<file path="config.mk">
export PLATFORM = asap7
export DESIGN_NAME = uart_frame_tx
export DESIGN_NICKNAME = d
export VERILOG_FILES = /design/src/rtl/uart_frame_tx.sv
export SDC_FILE = /design/constraint.sdc
export NUM_CORES = 1
export LEC_CHECK = 0
export BUFFER_PORTS_ARGS = -buffer_cell BUFx3_ASAP7_75t_R
export CAP_MARGIN = 15
export CORE_MARGIN = 2.5
export CORE_UTILIZATION = 50
export CORNER = TC
export DETAILED_ROUTE_END_ITERATION = 16
export PLACE_DENSITY = 0.72
export SLEW_MARGIN = 30
export SYNTH_ARGS = -nofsm -noshare
export SYNTH_HDL_FRONTEND = slang
export SYNTH_SLANG_ARGS = --single-unit
</file>
<file path="constraint.sdc">
# times in ps, capacitances in fF
create_clock -name Clk -period 650 [get_ports Clk]
set_input_delay 0 -clock Clk [delete_from_list [all_inputs] [get_ports Clk]]
set_output_delay 0 -clock Clk [all_outputs]
set_load 2 [all_outputs]
</file>
<file path="src/rtl/uart_frame_tx.sv">
// Labelled multi-channel frame transmitter over an 8N1 UART line.
// Optional checksum byte before the terminating newline: define UART_FRAME_CKSUM_EN.
module uart_frame_tx #(
    parameter int          NUM_CH     = 3,
    parameter int          CH_BYTES   = 6,
    parameter int          BAUD_DIV   = 5208,
    parameter logic [7:0]  LABEL_BASE = 8'h58
) (
    input  logic                             Clk,
    input  logic                             Rst,
    input  logic                             Start,
    input  logic [NUM_CH*CH_BYTES*8-1:0]     ChData,
    output logic                             Busy,
    output logic                             Done,
    output logic                             Tx
);

    localparam int NBYTES = NUM_CH * CH_BYTES;
    localparam int IW     = (NBYTES > 1) ? $clog2(NBYTES) : 1;
    localparam int BW     = (BAUD_DIV > 2) ? $clog2(BAUD_DIV) : 1;
`ifdef UART_FRAME_CKSUM_EN
    localparam int FRAME_LEN = NUM_CH * (CH_BYTES + 3) + 2;
`else
    localparam int FRAME_LEN = NUM_CH * (CH_BYTES + 3) + 1;
`endif
    localparam logic [4:0] POS_LAST = 5'(CH_BYTES + 2);

    typedef enum logic [2:0] {IDLE, START, DATA, STOP, DONE} state_t;

    state_t              state_reg, state_next;
    logic [BW-1:0]       baud_cnt_reg;
    logic [2:0]          bit_cnt_reg;
    logic [7:0]          byte_idx_reg;
    logic [3:0]          ch_cnt_reg;
    logic [4:0]          pos_cnt_reg;
    logic [NBYTES*8-1:0] snap_reg;
`ifdef UART_FRAME_CKSUM_EN
    logic [7:0]          cksum_reg;
`endif

    logic                baud_end, last_byte, accept, in_frame;
    logic [7:0]          cur_byte;
    logic [IW-1:0]       data_idx;
    logic [7:0]          snap_bytes [NBYTES];

    generate
        for (genvar gi = 0; gi < NBYTES; gi++) begin : g_snap_bytes
            assign snap_bytes[gi] = snap_reg[gi*8 +: 8];
        end
    endgenerate

    assign baud_end  = (baud_cnt_reg == BW'(BAUD_DIV - 1));
    assign last_byte = (byte_idx_reg == 8'(FRAME_LEN - 1));
    assign accept    = Start && ((state_reg == IDLE) || (state_reg == DONE));
    assign in_frame  = (state_reg == START) || (state_reg == DATA) || (state_reg == STOP);

    always_ff @(posedge Clk or posedge Rst) begin
        if (Rst) begin
            state_reg <= IDLE;
        end else begin
            state_reg <= state_next;
        end
    end

    always_comb begin
        state_next = state_reg;
        case (state_reg)
            IDLE:    if (Start) state_next = START;
            START:   if (baud_end) state_next = DATA;
            DATA:    if (baud_end && (bit_cnt_reg == 3'd7)) state_next = STOP;
            STOP:    if (baud_end) state_next = last_byte ? DONE : START;
            DONE:    state_next = Start ? START : IDLE;
            default: state_next = IDLE;
        endcase
    end

    always_comb begin
        Busy = in_frame;
        Done = (state_reg == DONE);
        case (state_reg)
            START:   Tx = 1'b0;
            DATA:    Tx = cur_byte[bit_cnt_reg];
            default: Tx = 1'b1;
        endcase
    end

    // Channel data bytes go out MSB first, so the flat byte index counts down within a channel.
    always_comb begin
        data_idx = IW'(ch_cnt_reg) * IW'(CH_BYTES) + IW'(CH_BYTES + 1) - IW'(pos_cnt_reg);
        cur_byte = 8'h0A;
        if (ch_cnt_reg < 4'(NUM_CH)) begin
            if (pos_cnt_reg == 5'd0) begin
                cur_byte = LABEL_BASE + 8'(ch_cnt_reg);
            end else if (pos_cnt_reg == 5'd1) begin
                cur_byte = 8'h3A;
            end else if (pos_cnt_reg < POS_LAST) begin
                cur_byte = snap_bytes[data_idx];
            end
        end
`ifdef UART_FRAME_CKSUM_EN
        else if (pos_cnt_reg == 5'd0) begin
            cur_byte = cksum_reg;
        end
`endif
    end

    always_ff @(posedge Clk or posedge Rst) begin
        if (Rst) begin
            baud_cnt_reg <= '0;
            bit_cnt_reg  <= '0;
            byte_idx_reg <= '0;
            ch_cnt_reg   <= '0;
            pos_cnt_reg  <= '0;
            snap_reg     <= '0;
`ifdef UART_FRAME_CKSUM_EN
            cksum_reg    <= '0;
`endif
        end else if (accept) begin
            snap_reg     <= ChData;
            baud_cnt_reg <= '0;
            bit_cnt_reg  <= '0;
            byte_idx_reg <= '0;
            ch_cnt_reg   <= '0;
            pos_cnt_reg  <= '0;
`ifdef UART_FRAME_CKSUM_EN
            cksum_reg    <= '0;
`endif
        end else if (in_frame) begin
            baud_cnt_reg <= baud_end ? '0 : baud_cnt_reg + BW'(1);
            if (state_reg == START) begin
                bit_cnt_reg <= '0;
            end else if ((state_reg == DATA) && baud_end) begin
                bit_cnt_reg <= bit_cnt_reg + 3'd1;
            end
            if ((state_reg == STOP) && baud_end) begin
                byte_idx_reg <= byte_idx_reg + 8'd1;
`ifdef UART_FRAME_CKSUM_EN
                cksum_reg    <= cksum_reg ^ cur_byte;
`endif
                if ((ch_cnt_reg < 4'(NUM_CH)) && (pos_cnt_reg == POS_LAST)) begin
                    pos_cnt_reg <= '0;
                    ch_cnt_reg  <= ch_cnt_reg + 4'd1;
                end else begin
                    pos_cnt_reg <= pos_cnt_reg + 5'd1;
                end
            end
        end
    end

endmodule

</file>
# After elaboration in Yosys (flattened, before gate mapping)
# Index checks and enable logic that the tools add are counted.
dict set report word_totals {
  regBits 180
  in_bits 147
  wordCells 87
  output_inout_bits 3
}
dict set report classes {
  n_mul 1
  n_mux 35
  n_addsub 8
  n_bitwise 1
  n_reduce_logical 18
  magnitude_cmp 4
  eq_ne 13
}
# op count
set op_table {}
lappend op_table {{8-bit 2-to-1 mux} 9}
lappend op_table {{8-bit binary-select mux with 5-bit select} 1}
lappend op_table {{13-bit 2-to-1 mux} 3}
lappend op_table {{3-bit 2-to-1 mux} 9}
lappend op_table {{5-bit 2-to-1 mux} 4}
lappend op_table {{4-bit 2-to-1 mux} 4}
lappend op_table {{3-bit case mux with 5 select lines} 1}
lappend op_table {{13-bit by 1-bit adder with 13-bit output (second input constant)} 1}
lappend op_table {{13-bit == test (second input constant)} 1}
lappend op_table {{7-bit by 4-bit adder with 8-bit output (first input constant)} 1}
lappend op_table {{8-bit by 1-bit adder with 8-bit output (second input constant)} 1}
lappend op_table {{8-bit by 5-bit == test with 1-bit output (second input constant)} 1}
lappend op_table {{3-bit by 2-bit == test with 1-bit output (second input constant)} 2}
lappend op_table {{3-bit == test (second input constant)} 2}
lappend op_table {{6-bit greater-or-equal comparator (second input constant)} 1}
lappend op_table {{2-bit inequality test (second input constant)} 3}
lappend op_table {{5-bit NOT with 6-bit output} 1}
lappend op_table {{2-bit nonzero test} 3}
lappend op_table {{5-bit by 1-bit adder with 5-bit output (second input constant)} 1}
lappend op_table {{5-bit by 3-bit adder with 5-bit output (second input constant)} 1}
lappend op_table {{5-bit by 1-bit == test with 1-bit output (second input constant)} 1}
lappend op_table {{5-bit by 4-bit == test with 1-bit output (second input constant)} 1}
lappend op_table {{1-bit logical AND} 5}
lappend op_table {{5-bit zero test} 1}
lappend op_table {{18 further kinds} 22}

# Logic depth before layout (Yosys ltp)
# Gate-level depths: netlist of the first run.
dict set report depth {
  word_depth 14
  ltp_mapped 14
}

# Worst setup path before layout of the first run
# OpenSTA, ideal clock, no wires.
dict set report synth_timing {
  kind {reg2out}
  start {register ch_cnt_reg[1]}
  end {output port Tx}
  path_stages_with_launch 14
  setup_slack_ps 188.7
  arrival_time_ps 461.3
  t_required_ps 650.0
  cell_sequence {DFFASRHQNx1 INVx1 AND2x2 XNOR2x2 FAx1 XNOR2x2 XNOR2x2 XOR2x2 BUFx2 AND2x2 AOI22x1 AO32x1 OR5x1 AO31x2}
}
dict set report synth_via {
  elab_chain_cells 14
  word_cells_on_any_way 16
}
# element line_no
set synth_rtl {}
lappend synth_rtl {{from (decl)} 34} ;# logic [3:0] ch_cnt_reg;
lappend synth_rtl {{from (signal assigned)} 142} ;# ch_cnt_reg <= ch_cnt_reg + 4'd1;
lappend synth_rtl {{4-bit by 2-bit multiplier with 4-bit output} 89} ;# data_idx = IW'(ch_cnt_reg) * IW'(CH_BYTES) + IW'(CH_BYTES + 1) - IW'(pos_cnt_reg);
lappend synth_rtl {{5-bit by 3-bit adder with 5-bit output} 89}
lappend synth_rtl {{5-bit subtractor} 89}
lappend synth_rtl {{5-bit NOT with 6-bit output (not written as such)} 97} ;# cur_byte = snap_bytes[data_idx];
lappend synth_rtl {{8-bit binary-select mux with 5-bit select} 97}
lappend synth_rtl {{8-bit 2-to-1 mux (not written as such) (2 in series)} 97}
lappend synth_rtl {{8-bit 2-to-1 mux} 96} ;# end else if (pos_cnt_reg < POS_LAST) begin
lappend synth_rtl {{8-bit 2-to-1 mux} 94} ;# end else if (pos_cnt_reg == 5'd1) begin
lappend synth_rtl {{8-bit 2-to-1 mux} 92} ;# if (pos_cnt_reg == 5'd0) begin
lappend synth_rtl {{8-bit 2-to-1 mux *} 91} ;# if (ch_cnt_reg < 4'(NUM_CH)) begin
lappend synth_rtl {{1-bit binary-select mux with 3-bit select *} 82} ;# DATA: Tx = cur_byte[bit_cnt_reg];
lappend synth_rtl {{1-bit 2-to-1 mux (not written as such) *} 82}
lappend synth_rtl {{1-bit case mux with 2 select lines *} 80} ;# case (state_reg)
lappend synth_rtl {{to (decl)} 15} ;# output logic Tx
# Mark *: on every way between the ends. The rest lies on a longest branch, timed or not. The select of a mux whose other input is x is not followed.

# Worst setup path after layout of the first run
dict set report layout_timing {
  start {register ch_cnt_reg[0]}
  end {output port Tx}
}
# Same word-level chain as after synthesis.

==> results.rst, run 1 <==
.. list-table::
   :header-rows: 1

   * - Metric
     - Value
   * - Result of the run
     - complete, but fails checks
   * - Failing checks
     - negative hold slack
   * - Number of different library cells in the post-synthesis netlist
     - 30
   * - All-Layer GR Usage
     - 0.0893
   * - Number of cell rows
     - between 60 and 70
   * - Routability-driven placement congestion ratio
     - slightly below 0.6
   * - Area of the core
     - around 280 um2
   * - Share of final-layout standard cells stronger than drive strength 1
     - 0.567
   * - Classification of the worst setup path
     - reg -> out
   * - Number of flip-flops in the largest register
     - around 140
   * - Worst Reg-to-Reg Cells
     - 9
   * - Worst Path Max Fanout
     - 13
   * - Sum of buffers and inverters on the critical path
     - 2
   * - Number of failing hold endpoints at the final stage
     - 36
   * - Number of max-capacitance violations reported
     - 0
   * - Final setup viols
     - 0
   * - Via count
     - around 14,000
   * - Pre-CTS setup slack
     - between 150 and 200 ps
   * - Cell with the largest stage delay on the worst path
     - DFFASRHQNx1_ASAP7_75t_R
   * - Main area contributors after synthesis
     - DFFASRHQNx1_ASAP7_75t_R, OA21x2_ASAP7_75t_R, NAND2x1_ASAP7_75t_R, AND3x1_ASAP7_75t_R, BUFx2_ASAP7_75t_R
   * - Critical path required time
     - 650 ps
   * - Non-filler cells, final
     - between 2,000 and 2,500
   * - Die Width
     - between 20 and 25 um
   * - Die outline area
     - ~480 um2
   * - Global route total overflow
     - 0
   * - Placed Cells
     - roughly 1,400
   * - Synthesized flop and latch total
     - 180
   * - Via count of the first global-routing pass
     - 10,400
   * - Primary flip-flop cell chosen by synthesis mapping
     - DFFASRHQNx1_ASAP7_75t_R
   * - Cell family with most CP delay
     - simple AND/OR/NAND/NOR gates
   * - Combinational family with the most area after synthesis
     - simple AND/OR/NAND/NOR gates
   * - PwrDens
     - just over 7000 mW/mm2
   * - Nature of the critical path endpoint
     - output pin
   * - Port Buffer Count
     - around 150
   * - Sinks on the clock net
     - 180
   * - Post-detailed-placement half-perimeter wirelength
     - ~2500 um
   * - Max Buffers Root-to-Sink
     - 2
   * - Number of buffers added by the clock tree synthesis step
     - 17
   * - Maximum level of the CTS H-tree
     - 4
   * - Net switching power of the design
     - just over 0.5 mW
   * - Slack of the critical path
     - between 50 and 60 ps
   * - Post-CTS setup-driven buffer insertion count
     - 0
   * - Slew margin rel.
     - 0.420
   * - DR DRC count
     - 0
   * - Worst-Margin Slew
     - about 190 ps
   * - Post-route clock period utilization
     - 0.916
   * - Cells after Synth
     - approximately 1,000
   * - Wire length per cell
     - approximately 2.1 um
   * - Cell type contributing the most total cell area after synthesis
     - DFFASRHQNx1_ASAP7_75t_R
   * - Maximum frequency from static timing analysis
     - around 1.7 GHz
   * - Most instantiated cells after synthesis
     - DFFASRHQNx1_ASAP7_75t_R, NAND2x1_ASAP7_75t_R, OA21x2_ASAP7_75t_R, AND3x1_ASAP7_75t_R, BUFx2_ASAP7_75t_R
   * - Vertical die dimension
     - 21.9 um
   * - Number of inserted diodes
     - 0
   * - Most frequent cell after synthesis
     - DFFASRHQNx1_ASAP7_75t_R
   * - Total of warnings raised by yosys
     - 1
   * - Wire length of the first global-routing pass
     - 5540 um
   * - Cell-internal power
     - ~1.0 mW
   * - Leakage
     - 173 nW
   * - Setup_tns
     - 0 ps
   * - Combinational group share of total power
     - 0.441
   * - Unrepaired setup endpoints after global routing
     - false
   * - Adder-Cell Fraction of Synth Area
     - 0.00142
   * - Maximum ir drop on the vdd rail
     - ~2.6 mV
   * - Total count of max-transition violations in the final report
     - 0
   * - Fin Clk Skew
     - about 5.5 ps
   * - Share of synthesized cell area in and, or, nand and nor gates
     - 0.259
   * - Worst hold path class
     - in -> reg
   * - Post-synth ARST share
     - 1.00
   * - Sequential power share
     - 0.395
   * - Largest incremental delay on the critical path
     - 89 ps
   * - Largest net degree at the start of global routing
     - 114
   * - Post-Route Utilization
     - 0.783
   * - Post-layout net count
     - approximately 2,100
   * - Arrival time at the worst endpoint
     - between 500 and 600 ps
   * - Clock tree from TritonCTS
     - done
   * - Logic depth of the worst setup path including buffers
     - 13
   * - CTS clk-pin slew, worst paths
     - roughly 20 ps
   * - Count of routing violations after the opening detailed-route iteration
     - 322
   * - Initial Util
     - 0.517
   * - Ports
     - 150
   * - Fraction of power consumed by the clock network
     - 0.164
   * - Sequential-to-total area share from yosys stat
     - 0.476
   * - Wire length after detailed routing
     - about 4400 um
   * - P&R area growth vs syn
     - 51.5%
   * - Fraction of synthesized cell area taken by the top area cell type
     - 0.476
   * - Xor and xnor fraction of the mapped netlist area
     - 0.0212
   * - Clock period minus worst slack
     - around 600 ps
   * - Worst hold stages
     - 5
   * - Worst hold margin
     - -14.5 ps
   * - Number of fillers in the final layout
     - 1,161
   * - Fraction of the mapped netlist area in compound gates
     - 0.184
   * - Antenna Violating Nets Remaining
     - 0
   * - Clock Tree Root
     - BUFx4_ASAP7_75t_R
   * - Via density per instance
     - between 6 and 7
   * - Average footprint of a synthesized cell
     - 0.143 um2
   * - Source-to-sink clock delay at the later pin of the worst-skew pair
     - 86 ps
   * - Cell-by-cell listing of the critical path
     - INVx1, AND2x2, OA21x2, FAx1, XNOR2x2, XNOR2x2, XOR2x2, AND2x2, AOI22x1, AO32x1, OR5x1, AO31x2, BUFx3
   * - Fraction of power spent switching nets
     - 0.330
   * - Kind of launch point of the worst setup path
     - flip-flop
   * - Number of iterations in the first detailed-routing pass
     - 4
   * - Syn Std Cell Area
     - 143 um2
[power by group through the flow]
stage	combinational, mW	sequential [mW]	clock, mW
finish	0.692	0.618	0.257
global route	0.716	0.624	0.266
CTS	0.584	0.612	0.257
detailed placement	0.477	0.619	0
global placement	0.466	0.621	0
floorplan	0.419	0.602	0
[what timing repair did]
item	4_1_cts	5_1_grt
gates resized for setup	0	0
endpoints found under the hold margin	212	213
hold buffers	285	344
[worst register-to-register path: stages, from the launching register on]
cell,delay [ps]
DFFASRHQNx1_ASAP7_75t_R,76
OR3x1_ASAP7_75t_R,44
OR5x1_ASAP7_75t_R,58
OR5x1_ASAP7_75t_R,78
AO21x1_ASAP7_75t_R,37
OR2x2_ASAP7_75t_R,32
OR3x1_ASAP7_75t_R,39
OR2x2_ASAP7_75t_R,29
XOR2x2_ASAP7_75t_R,35
AND2x4_ASAP7_75t_R,18
[routing by layer]
metal / GRT usage / wire, um
M4: 0.0299 / 535
M5: 0.0417 / 229
M6: 0 / 1
M3: 0.174 / 2290
M2: 0.193 / 1320
M7: 0 / 0
[layout by cell type, fill, tap and decap left out, drive strengths merged, types with 11 or more instances in the layout]
master | Yosys | layout
BUF | 74 | 811
INV | 66 | 74
OA211 | 38 | 38
OA21 | 142 | 142
TIEHI | 1 | 180
OR5 | 14 | 14
AND2 | 33 | 33
DFFASRHQN | 180 | 180
AOI21 | 17 | 17
NAND2 | 148 | 148
AND3 | 98 | 98
XNOR2 | 11 | 11
NOR2 | 25 | 25
OR3 | 32 | 32
OR2 | 37 | 37
OR4 | 17 | 17
AO21 | 27 | 27
[per-stage QoR]
step	area (um2)	power [mW]
after global routing	217	1.61
final	217	1.57
after global placement	163	1.09
after floorplan	151	1.02
after CTS	190	1.45
after detailed placement	164	1.10
[worst paths after layout]
path	startpoint	to	slack [ps]
worst min register to register	baud_cnt_reg[2]	baud_cnt_reg[2]	58
worst min-delay path	ChData[132]	snap_reg[132]	-14
max in group asynchronous	Rst	snap_reg[42]	498
min in group asynchronous	Rst	snap_reg[134]	12
worst max register to register	baud_cnt_reg[0]	byte_idx_reg[7]	184
worst max-delay path	ch_cnt_reg[0]	Tx	55
[cell type report]
cell class | count | area [um2] | area share
flip-flops and latches | 180 | 68.2 | 0.314
inverters | 66 | 2.95 | 0.0135
clock buffers | 19 | 3.51 | 0.0162
clock inverters | 12 | 2.03 | 0.00932
tie cells | 180 | 7.87 | 0.0362
repair buffers | 792 | 62.4 | 0.287
well taps | 122 | 3.56 | 0.0164
multi-input cells | 682 | 66.8 | 0.307
[kinds of logic (layout without fill, tap and decap cells)]
family / count (synthesis) / in the layout
AO/OA/AOI/OAI: 247 / 247
XOR/XNOR: 19 / 19
AND/OR/NAND/NOR: 415 / 415
flip-flops: 180 / 180
other: 1 / 180
buffers and inverters: 140 / 889
adder cells (fa/ha/maj): 1 / 1
(Power assumes the default switching activity.)
==> inputs of run 2 (changes only) <==
Settings changed: PLACE_DENSITY 0.72 to 0.75.
Clock period 650 ps to 520 ps, I/O delays scaled along.
==> results.rst, run 2 (synthesized netlist as in run 1, its figures left out) <==
.. list-table::
   :header-rows: 1

   * - Metric
     - Value
   * - Clock tree from TritonCTS
     - done
   * - Worst hold margin
     - -13.3 ps
   * - Unrepaired setup endpoints after global routing
     - true
   * - Number of buffers added by the clock tree synthesis step
     - 17
   * - Via count
     - 13,900
   * - Post-detailed-placement half-perimeter wirelength
     - ~2400 um
   * - Worst hold path class
     - in -> reg
   * - Wire length after detailed routing
     - 4510 um
   * - Number of cell rows
     - around 60
   * - DR DRC count
     - 0
   * - Wire length per cell
     - about 2.2 um
   * - Finished layout cell area
     - between 200 and 250 um2
   * - Routability-driven placement congestion ratio
     - ~0.56
   * - Count of routing violations after the opening detailed-route iteration
     - between 300 and 400
   * - Global route total overflow
     - 0
   * - Post-layout net count
     - between 2,000 and 2,500
   * - Die outline area
     - 481 um2
   * - Fin Clk Skew
     - a little over 6 ps
   * - Placed Cells
     - between 1,000 and 1,500
   * - Cell with the largest stage delay on the worst path
     - DFFASRHQNx1_ASAP7_75t_R
   * - Antenna Violating Nets Remaining
     - 0
   * - Number of iterations in the first detailed-routing pass
     - 4
   * - Source-to-sink clock delay at the later pin of the worst-skew pair
     - approximately 86 ps
   * - Clock Tree Root
     - BUFx4_ASAP7_75t_R
   * - Clock period minus worst slack
     - between 500 and 600 ps
   * - Vertical die dimension
     - ~22 um
   * - All-Layer GR Usage
     - 0.0916
   * - Post-route clock period utilization
     - 1.04
   * - Overall power of the completed layout
     - 1.98 mW
   * - Post-detailed-placement cell area
     - between 150 and 200 um2
   * - Pre-CTS setup slack
     - between 30 and 40 ps
   * - Worst Path Max Fanout
     - 6
   * - Number of max-capacitance violations reported
     - 0
   * - Wire length of the first global-routing pass
     - about 5700 um
   * - Share of final-layout standard cells stronger than drive strength 1
     - 0.577
   * - Max Buffers Root-to-Sink
     - 2
   * - Number of failing hold endpoints at the final stage
     - 19
   * - Final setup viols
     - 1
   * - Arrival time at the worst endpoint
     - approximately 540 ps
   * - Via density per instance
     - between 6 and 7
   * - Cell-by-cell listing of the critical path
     - BUFx3, XOR2x2, AND3x4, FAx1, XNOR2x2, XNOR2x2, XOR2x2, BUFx6f, OA211x2, OA21x2, AOI211x1, AO221x1, AO31x2, BUFx6f
   * - Maximum frequency from static timing analysis
     - 1.85 GHz
   * - Most frequent standard cell in the layout excluding fill and tap cells
     - BUFx2_ASAP7_75t_R
   * - Commonest non-fill, non-tap cells in the layout
     - BUFx2_ASAP7_75t_R, DFFASRHQNx1_ASAP7_75t_R, TIEHIx1_ASAP7_75t_R
   * - PwrDens
     - between 8000 and 9000 mW/mm2
   * - Largest net degree at the start of global routing
     - about 160
   * - Die Width
     - around 22 um
   * - Via count of the first global-routing pass
     - approximately 11,000
   * - Slack of the critical path
     - -20.8 ps
   * - Kind of launch point of the worst setup path
     - flip-flop
   * - Initial Util
     - 0.517
   * - Maximum level of the CTS H-tree
     - 4
   * - Reg-to-reg slack, setup
     - around 84 ps
   * - Port Buffer Count
     - 149
   * - Critical path required time
     - roughly 520 ps
   * - Sinks on the clock net
     - between 150 and 200
   * - Area of the core
     - ~280 um2
   * - Number of inserted diodes
     - 0
   * - Worst hold start
     - ChData[138]
   * - Nature of the critical path endpoint
     - output pin
   * - Setup_tns
     - -20.8 ps
   * - Number of flip-flops in the largest register
     - ~140
   * - P&R area growth vs syn
     - 54.1%
   * - Start point of the critical path
     - ch_cnt_reg[1]
   * - Failing checks
     - negative hold slack, negative setup slack
   * - Total count of max-transition violations in the final report
     - 0
   * - Non-filler cells, final
     - 2,091
   * - Largest incremental delay on the critical path
     - between 60 and 70 ps
   * - Post-Route Utilization
     - 0.797
   * - CTS clk-pin slew, worst paths
     - around 18 ps
   * - Slew margin rel.
     - 0.437
   * - Maximum ir drop on the vdd rail
     - about 3.4 mV
   * - Leakage
     - around 180 nW
   * - Ports
     - 150
   * - Startpoint of the lowest-slack register-to-register path
     - baud_cnt_reg[0]
   * - Classification of the worst setup path
     - reg -> out
   * - Result of the run
     - complete, but fails checks
   * - Worst-Margin Slew
     - about 180 ps
[run 2: cell count changes in the layout (fill, tap and decap cells not counted), moves of 2 or more]
cell,change
BUFx6f_ASAP7_75t_R,+2
AND2x4_ASAP7_75t_R,+2
BUFx10_ASAP7_75t_R,+3
INVx1_ASAP7_75t_R,-2
BUFx2_ASAP7_75t_R,+13
INVx2_ASAP7_75t_R,+2
BUFx3_ASAP7_75t_R,+22
AND2x2_ASAP7_75t_R,-2
CKINVDCx5p33_ASAP7_75t_R,-2
[run 2: per-layer routing]
metal  wire, um  track usage  up-vias  part of all wire
M1            -            -     5141                 -
M4          569       0.0325      167              0.13
M5          249       0.0345        2             0.055
M7            0            0        -                 0
M6            0            0        0                 0
M2         1300        0.194     7416              0.29
M3         2390        0.186     1191              0.53
[run 2: worst paths after layout]
kind / to / cells after the start
worst max-delay path: Tx / 14
worst min-delay path: snap_reg[138] / 5
worst max register to register: byte_idx_reg[7] / 9
worst min register to register: baud_cnt_reg[2] / 1
max in group asynchronous: snap_reg[81] / 8
min in group asynchronous: snap_reg[12] / 7
[run 2: layout make-up]
type	count	area (um2)
clock inverters	11	1.76
clock buffers	21	3.89
fillers	1144	56.5
inverters	66	2.97
tie cells	180	7.87
repair buffers	828	65.4
well taps	122	3.56
multi-input cells	683	67.3
flip-flops and latches	180	68.2
[run 2: power by group]
part | total (mW) | switching [mW] | internal (mW) | leakage, nW
clock | 0.336 | 0.171 | 0.166 | 7.10
sequential | 0.768 | 0.131 | 0.637 | 32.3
combinational | 0.871 | 0.344 | 0.527 | 141
[run 2: timing repair]
action | 4_1_cts | 5_1_grt
resized for setup | 4 | 4
setup buffers | 15 | 3
hold buffers | 292 | 349
endpoints found under the setup margin | 1 | 1
pin swaps | 9 | 7
hold endpoints to repair | 225 | 171
gates cloned | 1 | 0
[run 2: critical path, delay by kind of cell (launching register included)]
kind	cells	cell delay, ps
AOI/OAI and AO/OA	5	123
and+or+nand+nor	1	29
xor gates and xnor gates	4	154
DFF	1	61
buffers and inverters	3	67
adders and majority gates	1	20
